<file path="config.mk">
export PLATFORM = ihp-sg13g2
export DESIGN_NAME = mlp_stream_loader
export DESIGN_NICKNAME = d
export VERILOG_FILES = /design/src/rtl/mlp_stream_loader.sv
export SDC_FILE = /design/constraint.sdc
export NUM_CORES = 1
export LEC_CHECK = 0
export ABC_AREA = 1
export BUFFER_PORTS_ARGS = -buffer_cell sg13g2_buf_2
export CORE_MARGIN = 20
export CORE_UTILIZATION = 45
export CTS_CLUSTER_DIAMETER = 150
export CTS_CLUSTER_SIZE = 7
export DETAILED_ROUTE_END_ITERATION = 16
export GPL_ROUTABILITY_DRIVEN = 0
export HOLD_SLACK_MARGIN = 0.06
export PLACE_DENSITY_LB_ADDON = 0.25
export SETUP_SLACK_MARGIN = 0.02
export SLEW_MARGIN = 5
export SYNTH_ARGS = -nofsm -noshare
export SYNTH_HDL_FRONTEND = slang
export SYNTH_SLANG_ARGS = --single-unit
</file>
<file path="constraint.sdc">
create_clock -name clk -period 2.2 [get_ports clk]
set_input_delay 0.44 -clock clk [delete_from_list [all_inputs] [get_ports clk]]
set_output_delay 0.44 -clock clk [all_outputs]
set_load 0.05 [all_outputs]
</file>
<file path="src/rtl/mlp_stream_loader.sv">
// rtl/mlp_stream_loader.sv - Bridge word reader that unpacks DATA_W words into an ELEM_W first-word-fall-through FIFO.
module mlp_stream_loader #(
    parameter int DATA_W     = 128,
    parameter int ADDR_W     = 26,
    parameter int ELEM_W     = 8,
    parameter int FIFO_DEPTH = 32
) (
    input  logic                            clk,
    input  logic                            reset,
    input  logic                            start,
    input  logic [ADDR_W-1:0]               base_addr,
    input  logic [15:0]                     num_words,
    output logic [ADDR_W-1:0]               interface_address,
    output logic [DATA_W/8-1:0]             interface_byte_enable,
    output logic                            interface_read,
    input  logic [DATA_W-1:0]               interface_read_data,
    input  logic                            interface_acknowledge,
    output logic [ELEM_W-1:0]               out_data,
    output logic                            out_valid,
    input  logic                            out_ready,
    output logic [$clog2(FIFO_DEPTH):0]     fifo_count,
    output logic                            busy,
    output logic                            done
);
    localparam int EPW        = DATA_W / ELEM_W;
    localparam int WORD_BYTES = DATA_W / 8;
    localparam int PTR_W      = $clog2(FIFO_DEPTH);
    localparam int CNT_W      = PTR_W + 1;
    localparam int IDX_W      = (EPW > 1) ? $clog2(EPW) : 1;

    typedef enum logic [2:0] {
        S_IDLE,
        S_WAIT_SPACE,
        S_REQ,
        S_UNPACK,
        S_FINISH
    } state_t;

    state_t              r_state;
    state_t              w_next;
    logic [ADDR_W-1:0]   r_base;
    logic [15:0]         r_num_words;
    logic [15:0]         r_word_cnt;
    logic [DATA_W-1:0]   r_buf;
    logic [IDX_W-1:0]    r_elem_idx;
    logic [ELEM_W-1:0]   r_mem [FIFO_DEPTH];
    logic [PTR_W-1:0]    r_wr_ptr;
    logic [PTR_W-1:0]    r_rd_ptr;
    logic [CNT_W-1:0]    r_count;

    logic                w_push;
    logic                w_pop;
    logic [CNT_W-1:0]    w_free;
    logic                w_space_ok;
    logic                w_last_elem;
    logic                w_last_word;

    assign w_push      = (r_state == S_UNPACK);
    assign w_pop       = out_valid && out_ready;
    // A pop in this cycle frees a slot before the next word's first push can land.
    assign w_free      = CNT_W'(FIFO_DEPTH) - r_count + {{PTR_W{1'b0}}, w_pop};
    assign w_space_ok  = (w_free >= CNT_W'(EPW));
    assign w_last_elem = (r_elem_idx == IDX_W'(EPW - 1));
    assign w_last_word = ((r_word_cnt + 16'd1) == r_num_words);

    always_comb begin
        w_next = r_state;
        case (r_state)
            S_IDLE:       if (start) w_next = (num_words == 16'd0) ? S_FINISH : S_WAIT_SPACE;
            S_WAIT_SPACE: if (w_space_ok) w_next = S_REQ;
            S_REQ:        if (interface_acknowledge) w_next = S_UNPACK;
            S_UNPACK:     if (w_last_elem) w_next = w_last_word ? S_FINISH : S_WAIT_SPACE;
            S_FINISH:     w_next = S_IDLE;
            default:      w_next = S_IDLE;
        endcase
    end

    always_ff @(posedge clk) begin
        if (reset) begin
            r_state     <= S_IDLE;
            r_base      <= '0;
            r_num_words <= '0;
            r_word_cnt  <= '0;
            r_buf       <= '0;
            r_elem_idx  <= '0;
        end else begin
            r_state <= w_next;
            case (r_state)
                S_IDLE: if (start) begin
                    r_base      <= base_addr;
                    r_num_words <= num_words;
                    r_word_cnt  <= '0;
                end
                S_REQ: if (interface_acknowledge) begin
                    r_buf      <= interface_read_data;
                    r_elem_idx <= '0;
                end
                S_UNPACK: begin
                    // Shift so the next element is always in the low lane.
                    r_buf      <= r_buf >> ELEM_W;
                    r_elem_idx <= r_elem_idx + IDX_W'(1);
                    if (w_last_elem) r_word_cnt <= r_word_cnt + 16'd1;
                end
                default: ;
            endcase
        end
    end

    always_ff @(posedge clk) begin
        if (w_push) r_mem[r_wr_ptr] <= r_buf[ELEM_W-1:0];
    end

    always_ff @(posedge clk) begin
        if (reset) begin
            r_wr_ptr <= '0;
            r_rd_ptr <= '0;
            r_count  <= '0;
        end else begin
            if (w_push) r_wr_ptr <= r_wr_ptr + PTR_W'(1);
            if (w_pop)  r_rd_ptr <= r_rd_ptr + PTR_W'(1);
            case ({w_push, w_pop})
                2'b10:   r_count <= r_count + CNT_W'(1);
                2'b01:   r_count <= r_count - CNT_W'(1);
                default: r_count <= r_count;
            endcase
        end
    end

    assign interface_read        = (r_state == S_REQ);
    assign interface_address     = r_base + ADDR_W'(r_word_cnt) * ADDR_W'(WORD_BYTES);
    assign interface_byte_enable = '1;
    assign out_data              = r_mem[r_rd_ptr];
    assign out_valid             = (r_count != '0);
    assign fifo_count            = r_count;
    assign busy                  = (r_state != S_IDLE);
    assign done                  = (r_state == S_FINISH);
endmodule
</file>
==> out/qor.txt, run 1 <==
status: finished with violations
violated checks: fanout limit, setup timing
final setup margin: -0.4853 ns
FF-to-FF setup slack: 0.04 ns
overall fraction of global-route tracks in use: 0.09658
total length of routed Metal3 wires: 39.85 mm
first-pass GRT wire length: 142.0 mm
vias in the first global route: 21602
top metal layer carrying routed signals: Metal5
leakage power: 2791 nW
first drt pass iteration count: 6
number of buffer and inverter instances along the worst setup path: 4
clock-pin slew reported for the worst setup and hold paths after clock tree synthesis: 0.02 ns
dominant cell type by area after synthesis: dfrbpq_1
area of the die: 121900 sq um
routed vias: 21319
root buf cell: buf_16
CP Max Fanout: 5
count of cell instances traversed by the critical path: 22
number of well-tap cells placed: 0
area delta synth->final: 28.94%
total power per unit cell area: 502.8 nW/um^2
height of the chip: 349.2 um
proportion of synthesized chip area in sequential cells: 0.5352
distinct cell type count of the synthesized netlist: 34
total number of nets in the final design: 3906
Detailed Place HPWL: 70.25 mm
maximum buffer depth of the clock tree: 3
highest ir drop seen on vdd: 17230 uV
crit-path cells: nand2_2, o21ai_1, buf_2, nand2_2, nand2_2, nand3_1, nand2_2, nand3_1, nand2_2, nand3_1, nand2_2, nand2_2, nand2_2, nand2_2, nand2_2, nand3_1, buf_1, a21oi_2, buf_1, nand4_1, nand2_1, buf_8
capturing element type of the critical path: primary output
gate family responsible for the most delay along the worst path: simple AND/OR/NAND/NOR gates
clock tree from TritonCTS: done
die span in x: 349.2 um
number of pins with negative max-slew slack in the final report: 0
total number of placement rows: 81
library cell contributing the largest single delay on the critical path: dfrbpq_2
biggest area contributors in the synthesized netlist: dfrbpq_1 (54%), o21ai_1 (11%), a21oi_1 (9.3%)
fraction of final layout cells sized beyond drive strength 1: 0.1263
IO Count: 235
startpoint of the lowest-slack register-to-register path: r_word_cnt[0]$_SDFFE_PP0P_
unrepaired setup endpoints after global routing: yes
Yosys reg bits: 470
category of the most critical setup path: flop to primary output
Clock Latency Late Sink: 0.33 ns
worst setup slack before clock tree synthesis: -0.09060 ns
final routed wire length divided by cell count: 24.54 um
most numerous cell types in the synthesized netlist: o21ai_1 (520), dfrbpq_1 (470), a21oi_1 (440), nand2_1 (398), buf_1 (263)
Metal4 layer wire length in the routed design: 2.899 mm
dominant cell type by count on the critical path: nand2_2
remaining global-route overflow: 0
R2R cell count: 20
H-tree depth reported by CTS: 4
post-synth top area share: 0.5352
pin slew with the least headroom to its limit: 0.4014 ns
detailed-route DRC error count: 0
vias per cell: 5.691
IO Port Bufs: 218
Fmax achieved: 0.3724 GHz
post-detailed-routing wire length: 91.92 mm
setup tns final: -4.168 ns
type of element launching the critical path: flop
n_diodes: 0
flip-flop cell with the highest count after synthesis: dfrbpq_1
number of warning messages in the yosys log: 1
number of buffers inserted by hold repair at cts: 0
Relative slew margins: 0.8399
clock sink total: 470
source of the critical timing path: r_base[4]$_SDFFE_PP0P_
initial antenna violation count: 0
dominant cell by count in the synthesized netlist: o21ai_1
class of the worst hold path: input pin to flop
Reg-to-Reg End: r_word_cnt[12]$_SDFFE_PP0P_
initial standard-cell utilization of the core: 0.4553
number of instances in the synthesized netlist: 2794
pin count of the biggest net entering global routing: 17
count of final setup violators: 13
crit path capture: interface_address[25]
Synth Area per Inst: 15.40 sq um
max cap viols: 0
post-layout minimum cycle time: 2.685 ns
final number of hold-violating endpoints: 0
clk_skew: 0.01097 ns
DR iter-0 viols: 1141
post-route clock period utilization: 1.221
DRT antenna net count: 0
routed length on Metal2: 49.13 mm
arrival time worst endpoint: 2.25 ns
max-fanout violation count: 1
number of buffers inserted during clock tree synthesis: 85
core area: 94500 sq um
Req. time, crit path: 1.76 ns
synthesized area: 43020 sq um
max incr delay on CP: 0.18 ns
-- worst min path at each step --
stage | slack [ns] | cells past startpoint | end | startpoint
after global routing | 0.22 | 3 | r_base[13]$_SDFFE_PP0P_ | base_addr[13]
after detailed placement | 0.28 | 2 | r_mem[5][1]$_DFFE_PP_ | r_mem[5][1]$_DFFE_PP_
after floorplan | 0.27 | 2 | r_mem[0][1]$_DFFE_PP_ | r_mem[0][1]$_DFFE_PP_
final | 0.27 | 3 | r_base[6]$_SDFFE_PP0P_ | base_addr[6]
after global placement | 0.28 | 2 | r_mem[5][1]$_DFFE_PP_ | r_mem[5][1]$_DFFE_PP_
after CTS | 0.22 | 3 | r_base[6]$_SDFFE_PP0P_ | base_addr[6]
-- cell families after synthesis --
family          count (synthesis)  synth area share
flops                         470            0.5352
buf+inv                       444           0.07398
compound gates               1043            0.2257
mux                             1         0.0004218
other cells                     1         0.0001687
simple gates                  789            0.1490
xor+xnor                       46           0.01552
-- registers in the layout, summed over array words and instances, names as in the netlist, named ones only --
name         count
r_mem          256
r_buf          128
r_base          26
r_num_words     16
r_word_cnt      16
fifo_count       6
r_rd_ptr         5
r_wr_ptr         5
r_elem_idx       4
r_state          3
-- worst register-to-register path: stages (launching register included) --
cell and delay (ns):
dfrbpq_2 0.19, buf_1 0.17, nand3_1 0.18, nor2_2 0.12
nand3_1 0.11, nand3b_1 0.13, buf_4 0.10, inv_4 0.03
nand4_1 0.10, nand3b_1 0.20, buf_1 0.11, buf_1 0.06
buf_1 0.06, buf_1 0.06, buf_1 0.06, buf_1 0.07
buf_1 0.06, buf_1 0.06, buf_1 0.06, nand3_1 0.04
a21oi_1 0.06
-- cell type report --
cell class                 count  area [sq um]
clock inverter                 1         5.443
timing repair buffer         648          6586
fill                        5013         39030
multi-input combinational   1879         16950
inverter                     161         903.6
sequential                   470         23040
tie                          486          3527
clock buffer                 101          4467
-- metrics by stage --
stage / total power, mW / instance area (sq um) / hold WS (ns) / std cells / util
2_1_floorplan: 16.36 / 46550 / 0.2657 / 3279 / -
3_5_place_dp: 17.95 / 49130 / 0.2789 / 3593 / 0.5199
4_1_cts: 27.71 / 54830 / 0.2152 / 3737 / 0.5802
6_report: 27.89 / 55470 / 0.2715 / 3746 / 0.5870
3_3_place_gp: 17.84 / 49130 / 0.2754 / 3593 / 0.5199
5_1_grt: 28.86 / 55470 / 0.2195 / 3746 / 0.5870
-- power breakdown --
part | internal [mW] | switching (mW)
combinational | 2.02 | 3.27
clock | 6.47 | 2.84
sequential | 12.9 | 0.393
-- what timing repair did --
| action | CTS | global route |
|---|---|---|
| setup buffers | 49 | 20 |
| pin swaps | 44 | 43 |
| resized for setup | 155 | 70 |
| endpoints found under the setup margin | 21 | 28 |
-- layout by cell type (no fill, tap or decap), drive strengths merged --
cell    count
a21o       43
a21oi     442
a221oi      4
a22oi      34
and2       14
and3        1
buf       749
dfrbpq    470
inv       162
mux2        1
nand2     410
nand2b     56
nand3      68
nand3b      4
nand4       8
nor2       60
nor2b     135
nor3       27
nor4        6
o21ai     520
tiehi     486
xnor2      27
xor2       19
-- per-layer routing --
| layer | vias up | global-route usage |
|---|---|---|
| Metal1 | 11140 | - |
| Metal2 | 9685 | 0.2425 |
| Metal3 | 490 | 0.1521 |
| Metal4 | 4 | 0.0007620 |
| Metal5 | - | 0 |
No activity file was read; power rests on OpenSTA's default activity.
==> run 2, diff against run 1 <==
--- a/config.mk
+++ b/config.mk
@@ -6,7 +6,7 @@
 export NUM_CORES = 1
 export LEC_CHECK = 0
 export ABC_AREA = 1
-export BUFFER_PORTS_ARGS = -buffer_cell sg13g2_buf_2
+export BUFFER_PORTS_ARGS = -buffer_cell sg13g2_buf_1
 export CORE_MARGIN = 20
 export CORE_UTILIZATION = 45
 export CTS_CLUSTER_DIAMETER = 150
==> run 2 against run 1 <==
Effect of this change: the flow still finishes with violations (fanout limit, setup timing); fmax down 0.67%; utilization down 0.39 points; sequential share of layout area up 0.28 points; combinational power about the same; critical path depth unchanged; register-to-register slack worse by 0.04 ns; die area unchanged; via count down 0.83%; critical path type unchanged; critical endpoint is now interface_address[23].
==> out/qor.txt, run 2 (synthesis results as in run 1) <==
initial standard-cell utilization of the core: 0.4553 (unchanged)
final standard cell utilization of the core: 0.5831 (was 0.5870)
register with the highest flop count: r_mem (unchanged)
pin count of the biggest net entering global routing: 17 (unchanged)
total length of routed Metal3 wires: 39.43 mm (was 39.85 mm)
height of the chip: 349.2 um (unchanged)
root buf cell: buf_16 (unchanged)
die span in x: 349.2 um (unchanged)
capturing element type of the critical path: primary output (unchanged)
max incr delay on CP: 0.19 ns (was 0.18 ns)
violated checks: fanout limit, setup timing (unchanged)
final number of hold-violating endpoints: 0 (unchanged)
initial antenna violation count: 0 (unchanged)
unrepaired setup endpoints after global routing: yes (unchanged)
DR iter-0 viols: 1128 (was 1141)
type of element launching the critical path: flop (unchanged)
n_diodes: 0 (unchanged)
number of buffer and inverter instances along the worst setup path: 4 (unchanged)
clock tree from TritonCTS: done (unchanged)
vias per cell: 5.670 (was 5.691)
CP Max Fanout: 5 (unchanged)
area delta synth->final: 28.08% (was 28.94%)
DRT antenna net count: 0 (unchanged)
first-pass GRT wire length: 141.7 mm (was 142.0 mm)
routed length on Metal2: 48.62 mm (was 49.13 mm)
Clock Latency Late Sink: 0.33 ns (about the same)
final setup margin: -0.5034 ns (was -0.4853 ns)
max reg flops: 256 (unchanged)
Relative slew margins: 0.8276 (was 0.8399)
Post-Place Cell Area: 48920 sq um (was 49130 sq um)
post-layout minimum cycle time: 2.703 ns (was 2.685 ns)
vias in the first global route: 21452 (was 21602)
clk_skew: 0.01246 ns (was 0.01097 ns)
count of final setup violators: 14 (was 13)
clock sink total: 470 (unchanged)
clock-pin slew reported for the worst setup and hold paths after clock tree synthesis: 0.02 ns (about the same)
Detailed Place HPWL: 69.70 mm (was 70.25 mm)
arrival time worst endpoint: 2.26 ns (was 2.25 ns)
number of buffers inserted during clock tree synthesis: 85 (unchanged)
post-route clock period utilization: 1.229 (was 1.221)
max-fanout violation count: 1 (unchanged)
routed vias: 21142 (was 21319)
category of the most critical setup path: flop to primary output (unchanged)
max cap viols: 0 (unchanged)
crit-path cells: nor2_2, o21ai_1, buf_1, nand2_2, nand2_2, nand3_1, nand2_2, nand3_1, nand2_2, nand3_1, nand2_2, nand2_2, nand2_2, nand2_2, nand2_2, nand3_1, buf_1, a21oi_2, inv_2, nor2b_2, xnor2_1, buf_8 (was nand2_2, o21ai_1, buf_2, nand2_2, nand2_2, nand3_1, nand2_2, nand3_1, nand2_2, nand3_1, nand2_2, nand2_2, nand2_2, nand2_2, nand2_2, nand3_1, buf_1, a21oi_2, buf_1, nand4_1, nand2_1, buf_8)
number of well-tap cells placed: 0 (unchanged)
first drt pass iteration count: 5 (was 6)
status: finished with violations (unchanged)
detailed-route DRC error count: 0 (unchanged)
registers with the highest flip-flop counts: r_mem x256, r_buf x128, r_base x26 (unchanged)
remaining global-route overflow: 0 (unchanged)
total number of placement rows: 81 (unchanged)
gate family responsible for the most delay along the worst path: simple AND/OR/NAND/NOR gates (unchanged)
Req. time, crit path: 1.76 ns (about the same)
fraction of final layout cells sized beyond drive strength 1: 0.07938 (was 0.1263)
dominant cell type by count on the critical path: nand2_2 (unchanged)
core area: 94500 sq um (unchanged)
Metal4 layer wire length in the routed design: 3.363 mm (was 2.899 mm)
H-tree depth reported by CTS: 4 (unchanged)
leakage power: 2815 nW (was 2791 nW)
IO Port Bufs: 218 (unchanged)
total number of nets in the final design: 3890 (was 3906)
commonest non-fill, non-tap cell in the layout: o21ai_1 (unchanged)
overall fraction of global-route tracks in use: 0.09559 (was 0.09658)
library cell contributing the largest single delay on the critical path: dfrbpq_2 (unchanged)
pin slew with the least headroom to its limit: 0.4322 ns (was 0.4014 ns)
overall power: 27.91 mW (was 27.89 mW)
Finished Cell Area: 55100 sq um (was 55470 sq um)
total power per unit cell area: 506.4 nW/um^2 (was 502.8 nW/um^2)
final routed wire length divided by cell count: 24.52 um (was 24.54 um)
IO Count: 235 (unchanged)
Fmax achieved: 0.3699 GHz (was 0.3724 GHz)
worst slack on hold paths: 0.2712 ns (was 0.2715 ns)
highest ir drop seen on vdd: 19280 uV (was 17230 uV)
area of the die: 121900 sq um (unchanged)
post-detailed-routing wire length: 91.42 mm (was 91.92 mm)
number of pins with negative max-slew slack in the final report: 0 (unchanged)
maximum buffer depth of the clock tree: 3 (unchanged)
class of the worst hold path: input pin to flop (unchanged)
commonest cells after routing, fill and taps aside: o21ai_1 (520), buf_1 (499), tiehi (486), dfrbpq_1 (465), a21oi_1 (426) (was o21ai_1 (520), tiehi (486), dfrbpq_1 (464), a21oi_1 (422), nand2_1 (394))
run 2: cell types whose count changed in the layout (fill, tap and decap cells not counted), moves of 3 or more:
| cell | before | now |
|---|---|---|
| and2_1 | 12 | 9 |
| and2_2 | 2 | 5 |
| buf_2 | 232 | 49 |
| a21oi_2 | 20 | 16 |
| buf_1 | 335 | 499 |
| a21oi_1 | 422 | 426 |
run 2: path summary, 6_finish.rpt:
kind                                   start                      end  slack [ns]  cells past startpoint
hold reg to reg       r_mem[28][3]$_DFFE_PP_   r_mem[28][3]$_DFFE_PP_        0.29                      2
setup reg to reg  r_word_cnt[0]$_SDFFE_PP0P_  r_state[2]$_SDFFE_PP0P_           0                     15
setup / recovery  r_word_cnt[1]$_SDFFE_PP0P_    interface_address[23]       -0.50                     22
hold / removal                  base_addr[4]   r_base[4]$_SDFFE_PP0P_        0.27                      3
run 2: timing repair:
action                     in CTS  in global routing
hold buffers                    0                  0
gates resized for setup        98                124
setup buffers                  74                 15
pin swaps                      23                 58
setup endpoints to repair      23                 29
run 2: layout make-up:
type                       instances  area [sq um]
inverter                         161         898.1
clock buffer                     100          4460
fill                            5007         39400
clock inverter                     1         5.443
sequential                       470         23030
multi-input combinational       1879         16950
timing repair buffer             632          6232
tie                              486          3527
run 2: tightest hold or removal path, stage by stage:
cell and delay, ns:
buf_1 0.05, inv_1 0.03, a21oi_1 0.04
run 2: layer usage:
layer,GRT usage,part of all wire,vias to the layer above
Metal5,0,0.000088,-
Metal4,0.003325,0.037,4
Metal3,0.1506,0.43,525
Metal1,-,-,11085
Metal2,0.2374,0.53,9528
run 2: through the flow:
stage	std cells	setup WS, ns	setup TNS [ns]
after global routing	3729	-0.6679	-7.461
after floorplan	3279	-0.1174	-0.2259
after CTS	3752	-0.4706	-4.997
final	3729	-0.5034	-4.352
after detailed placement	3578	-0.1210	-0.3853
after global placement	3578	-0.02927	-0.04991
run 2: power by group:
| group | internal, mW | switching [mW] |
|---|---|---|
| sequential | 12.9 | 0.402 |
| combinational | 2.00 | 3.30 |
| clock | 6.46 | 2.84 |
==> run 3, diff against run 2 <==
--- a/config.mk
+++ b/config.mk
@@ -13,6 +13,7 @@
 export CTS_CLUSTER_SIZE = 7
 export DETAILED_ROUTE_END_ITERATION = 16
 export GPL_ROUTABILITY_DRIVEN = 0
+export GPL_TIMING_DRIVEN = 0
 export HOLD_SLACK_MARGIN = 0.06
 export PLACE_DENSITY_LB_ADDON = 0.25
 export SETUP_SLACK_MARGIN = 0.02
==> run 3 against run 2 <==
Effect of this change: the run still ends with fanout limit, setup timing unresolved; via count increased by 6.9%; sequential share of layout area down 1.8 points; first-iteration DRC count grew 21%; hold slack gained 0.0017 ns; count of clock-buffer cells in the layout stayed put; final area increased by 4.4%; combinational power up 15%; worst setup slack got worse by 0.13 ns; fmax is 4.6% lower; total power is 3.0% higher; clock power is 0.6% higher; sequential cell count unchanged.
==> out/qor.txt, run 3 (synthesis results as in run 1) <==
status: finished with violations (unchanged)
violated checks: fanout limit, setup timing (unchanged)
number of buffers inserted during clock tree synthesis: 85 (unchanged)
final routed wire length divided by cell count: 29.36 um (was 24.52 um)
max cap viols: 0 (unchanged)
capturing element type of the critical path: primary output (unchanged)
post-detailed-routing wire length: 114.4 mm (was 91.42 mm)
number of pins with negative max-slew slack in the final report: 0 (unchanged)
library cell contributing the largest single delay on the critical path: dfrbpq_2 (unchanged)
remaining global-route overflow: 0 (unchanged)
arrival time worst endpoint: 2.39 ns (was 2.26 ns)
number of buffers inserted by hold repair at cts: 0 (unchanged)
overall fraction of global-route tracks in use: 0.1187 (was 0.09559)
Fmax achieved: 0.3530 GHz (was 0.3699 GHz)
class of the worst hold path: input pin to flop (unchanged)
final setup margin: -0.6329 ns (was -0.5034 ns)
routed length on Metal2: 54.36 mm (was 48.62 mm)
fill cell count: 4887 (was 5007)
height of the chip: 349.2 um (unchanged)
total instance count after detailed placement: 3693 (was 3578)
Metal4 layer wire length in the routed design: 8.470 mm (was 3.363 mm)
first-pass GRT wire length: 166.6 mm (was 141.7 mm)
overall power: 28.75 mW (was 27.91 mW)
root buf cell: buf_16 (unchanged)
total power per unit cell area: 499.5 nW/um^2 (was 506.4 nW/um^2)
commonest non-fill, non-tap cell in the layout: buf_1 (was o21ai_1)
pin slew with the least headroom to its limit: 0.5323 ns (was 0.4322 ns)
type of element launching the critical path: flop (unchanged)
category of the most critical setup path: flop to primary output (unchanged)
clock-pin slew reported for the worst setup and hold paths after clock tree synthesis: 0.02 ns (about the same)
detailed-route DRC error count: 0 (unchanged)
routed vias: 22609 (was 21142)
final standard cell utilization of the core: 0.6090 (was 0.5831)
clk_skew: 0.007993 ns (was 0.01246 ns)
final number of hold-violating endpoints: 0 (unchanged)
H-tree depth reported by CTS: 4 (unchanged)
clock tree from TritonCTS: done (unchanged)
count of final setup violators: 21 (was 14)
total number of nets in the final design: 4056 (was 3890)
Finished Layout Cells: 3895 (was 3729)
die span in x: 349.2 um (unchanged)
commonest cells after routing, fill and taps aside: buf_1 (639), o21ai_1 (520), tiehi (486), dfrbpq_1 (462), a21oi_1 (413) (was o21ai_1 (520), buf_1 (499), tiehi (486), dfrbpq_1 (465), a21oi_1 (426))
unrepaired setup endpoints after global routing: yes (unchanged)
dominant cell type by count on the critical path: buf_1 (was nand2_2)
core area: 94500 sq um (unchanged)
n_diodes: 0 (unchanged)
IO Count: 235 (unchanged)
area delta synth->final: 33.78% (was 28.08%)
setup tns final: -6.441 ns (was -4.352 ns)
registers with the highest flip-flop counts: r_mem x256, r_buf x128, r_base x26 (unchanged)
CP Max Fanout: 4 (was 5)
post-route clock period utilization: 1.288 (was 1.229)
fraction of final layout cells sized beyond drive strength 1: 0.08780 (was 0.07938)
DRT antenna net count: 0 (unchanged)
number of well-tap cells placed: 0 (unchanged)
register with the highest flop count: r_mem (unchanged)
vias per cell: 5.805 (was 5.670)
total length of routed Metal3 wires: 51.04 mm (was 39.43 mm)
IO Port Bufs: 217 (was 218)
first drt pass iteration count: 5 (unchanged)
clock sink total: 470 (unchanged)
maximum buffer depth of the clock tree: 3 (unchanged)
initial standard-cell utilization of the core: 0.4553 (unchanged)
total number of placement rows: 81 (unchanged)
initial antenna violation count: 0 (unchanged)
area of the die: 121900 sq um (unchanged)
post-layout minimum cycle time: 2.833 ns (was 2.703 ns)
max-fanout violation count: 1 (unchanged)
highest ir drop seen on vdd: 11390 uV (was 19280 uV)
crit-path cells: nor2_2, o21ai_1, buf_2, nand2_2, nand2_2, nand3_1, nand2_2, nand3_1, buf_1, buf_1, buf_1, buf_1, buf_1, buf_1, buf_1, buf_1, buf_1, buf_1, buf_1, buf_1, buf_1, nor2b_2, buf_8 (was nor2_2, o21ai_1, buf_1, nand2_2, nand2_2, nand3_1, nand2_2, nand3_1, nand2_2, nand3_1, nand2_2, nand2_2, nand2_2, nand2_2, nand2_2, nand3_1, buf_1, a21oi_2, inv_2, nor2b_2, xnor2_1, buf_8)
max incr delay on CP: 0.20 ns (was 0.19 ns)
Clock Latency Late Sink: 0.33 ns (about the same)
vias in the first global route: 22917 (was 21452)
pin count of the biggest net entering global routing: 17 (unchanged)
Detailed Place HPWL: 85.99 mm (was 69.70 mm)
DR iter-0 viols: 1360 (was 1128)
Relative slew margins: 0.7877 (was 0.8276)
Req. time, crit path: 1.76 ns (about the same)
max reg flops: 256 (unchanged)
leakage power: 2704 nW (was 2815 nW)
run 3: final timing paths:
check / endpoint / from / slack [ns] / depth (start not counted)
worst max-delay path: interface_address[10] / r_word_cnt[1]$_SDFFE_PP0P_ / -0.63 / 23
worst min register to register: r_mem[20][5]$_DFFE_PP_ / r_mem[20][5]$_DFFE_PP_ / 0.28 / 2
worst max register to register: r_state[2]$_SDFFE_PP0P_ / r_word_cnt[0]$_SDFFE_PP0P_ / 0.04 / 20
worst min-delay path: r_base[6]$_SDFFE_PP0P_ / base_addr[6] / 0.27 / 3
run 3: per-layer routing:
layer	part of all wire	GRT usage	vias up
Metal1	-	-	11458
Metal2	0.48	0.2757	10169
Metal3	0.45	0.1970	936
Metal4	0.074	0.01053	46
Metal5	0.0044	0.0002232	-
run 3: cell type report:
type                       instances  area (sq um)  share of cell area
timing repair buffer             523          5674             0.09858
inverter                         161         929.0             0.01614
clock inverter                     1         5.443          0.00009457
multi-input combinational       1879         17030              0.2960
clock buffer                     100          4460             0.07749
sequential                       470         23040              0.4003
tie                              486          3527             0.06128
buffer                           275          2887             0.05016
run 3: critical path: cells and delay by family (launching register included):
kind / cells / cell delay, ns
compound gates: 1 / 0.14
buf+inv: 15 / 1.15
flops: 1 / 0.20
simple gates: 7 / 0.56
run 3: timing repair:
item	CTS	global route
setup buffers	171	53
endpoints found under the setup margin	23	67
resized for setup	295	161
pin swaps	42	78
run 3: power by group:
part	switching [mW]	internal, mW
clock	2.91	6.47
sequential	0.368	12.9
combinational	3.79	2.33
run 3: metrics by stage:
stage                     instance area, sq um  hold WS (ns)  worst slack [ns]
after floorplan                          46550        0.2657           -0.1174
final                                    57550        0.2729           -0.6329
after CTS                                56570        0.2168           -0.5726
after global routing                     57550        0.2299           -0.8465
after detailed placement                 49560        0.2817           -0.6044
after global placement                   48130        0.2755           -0.3791
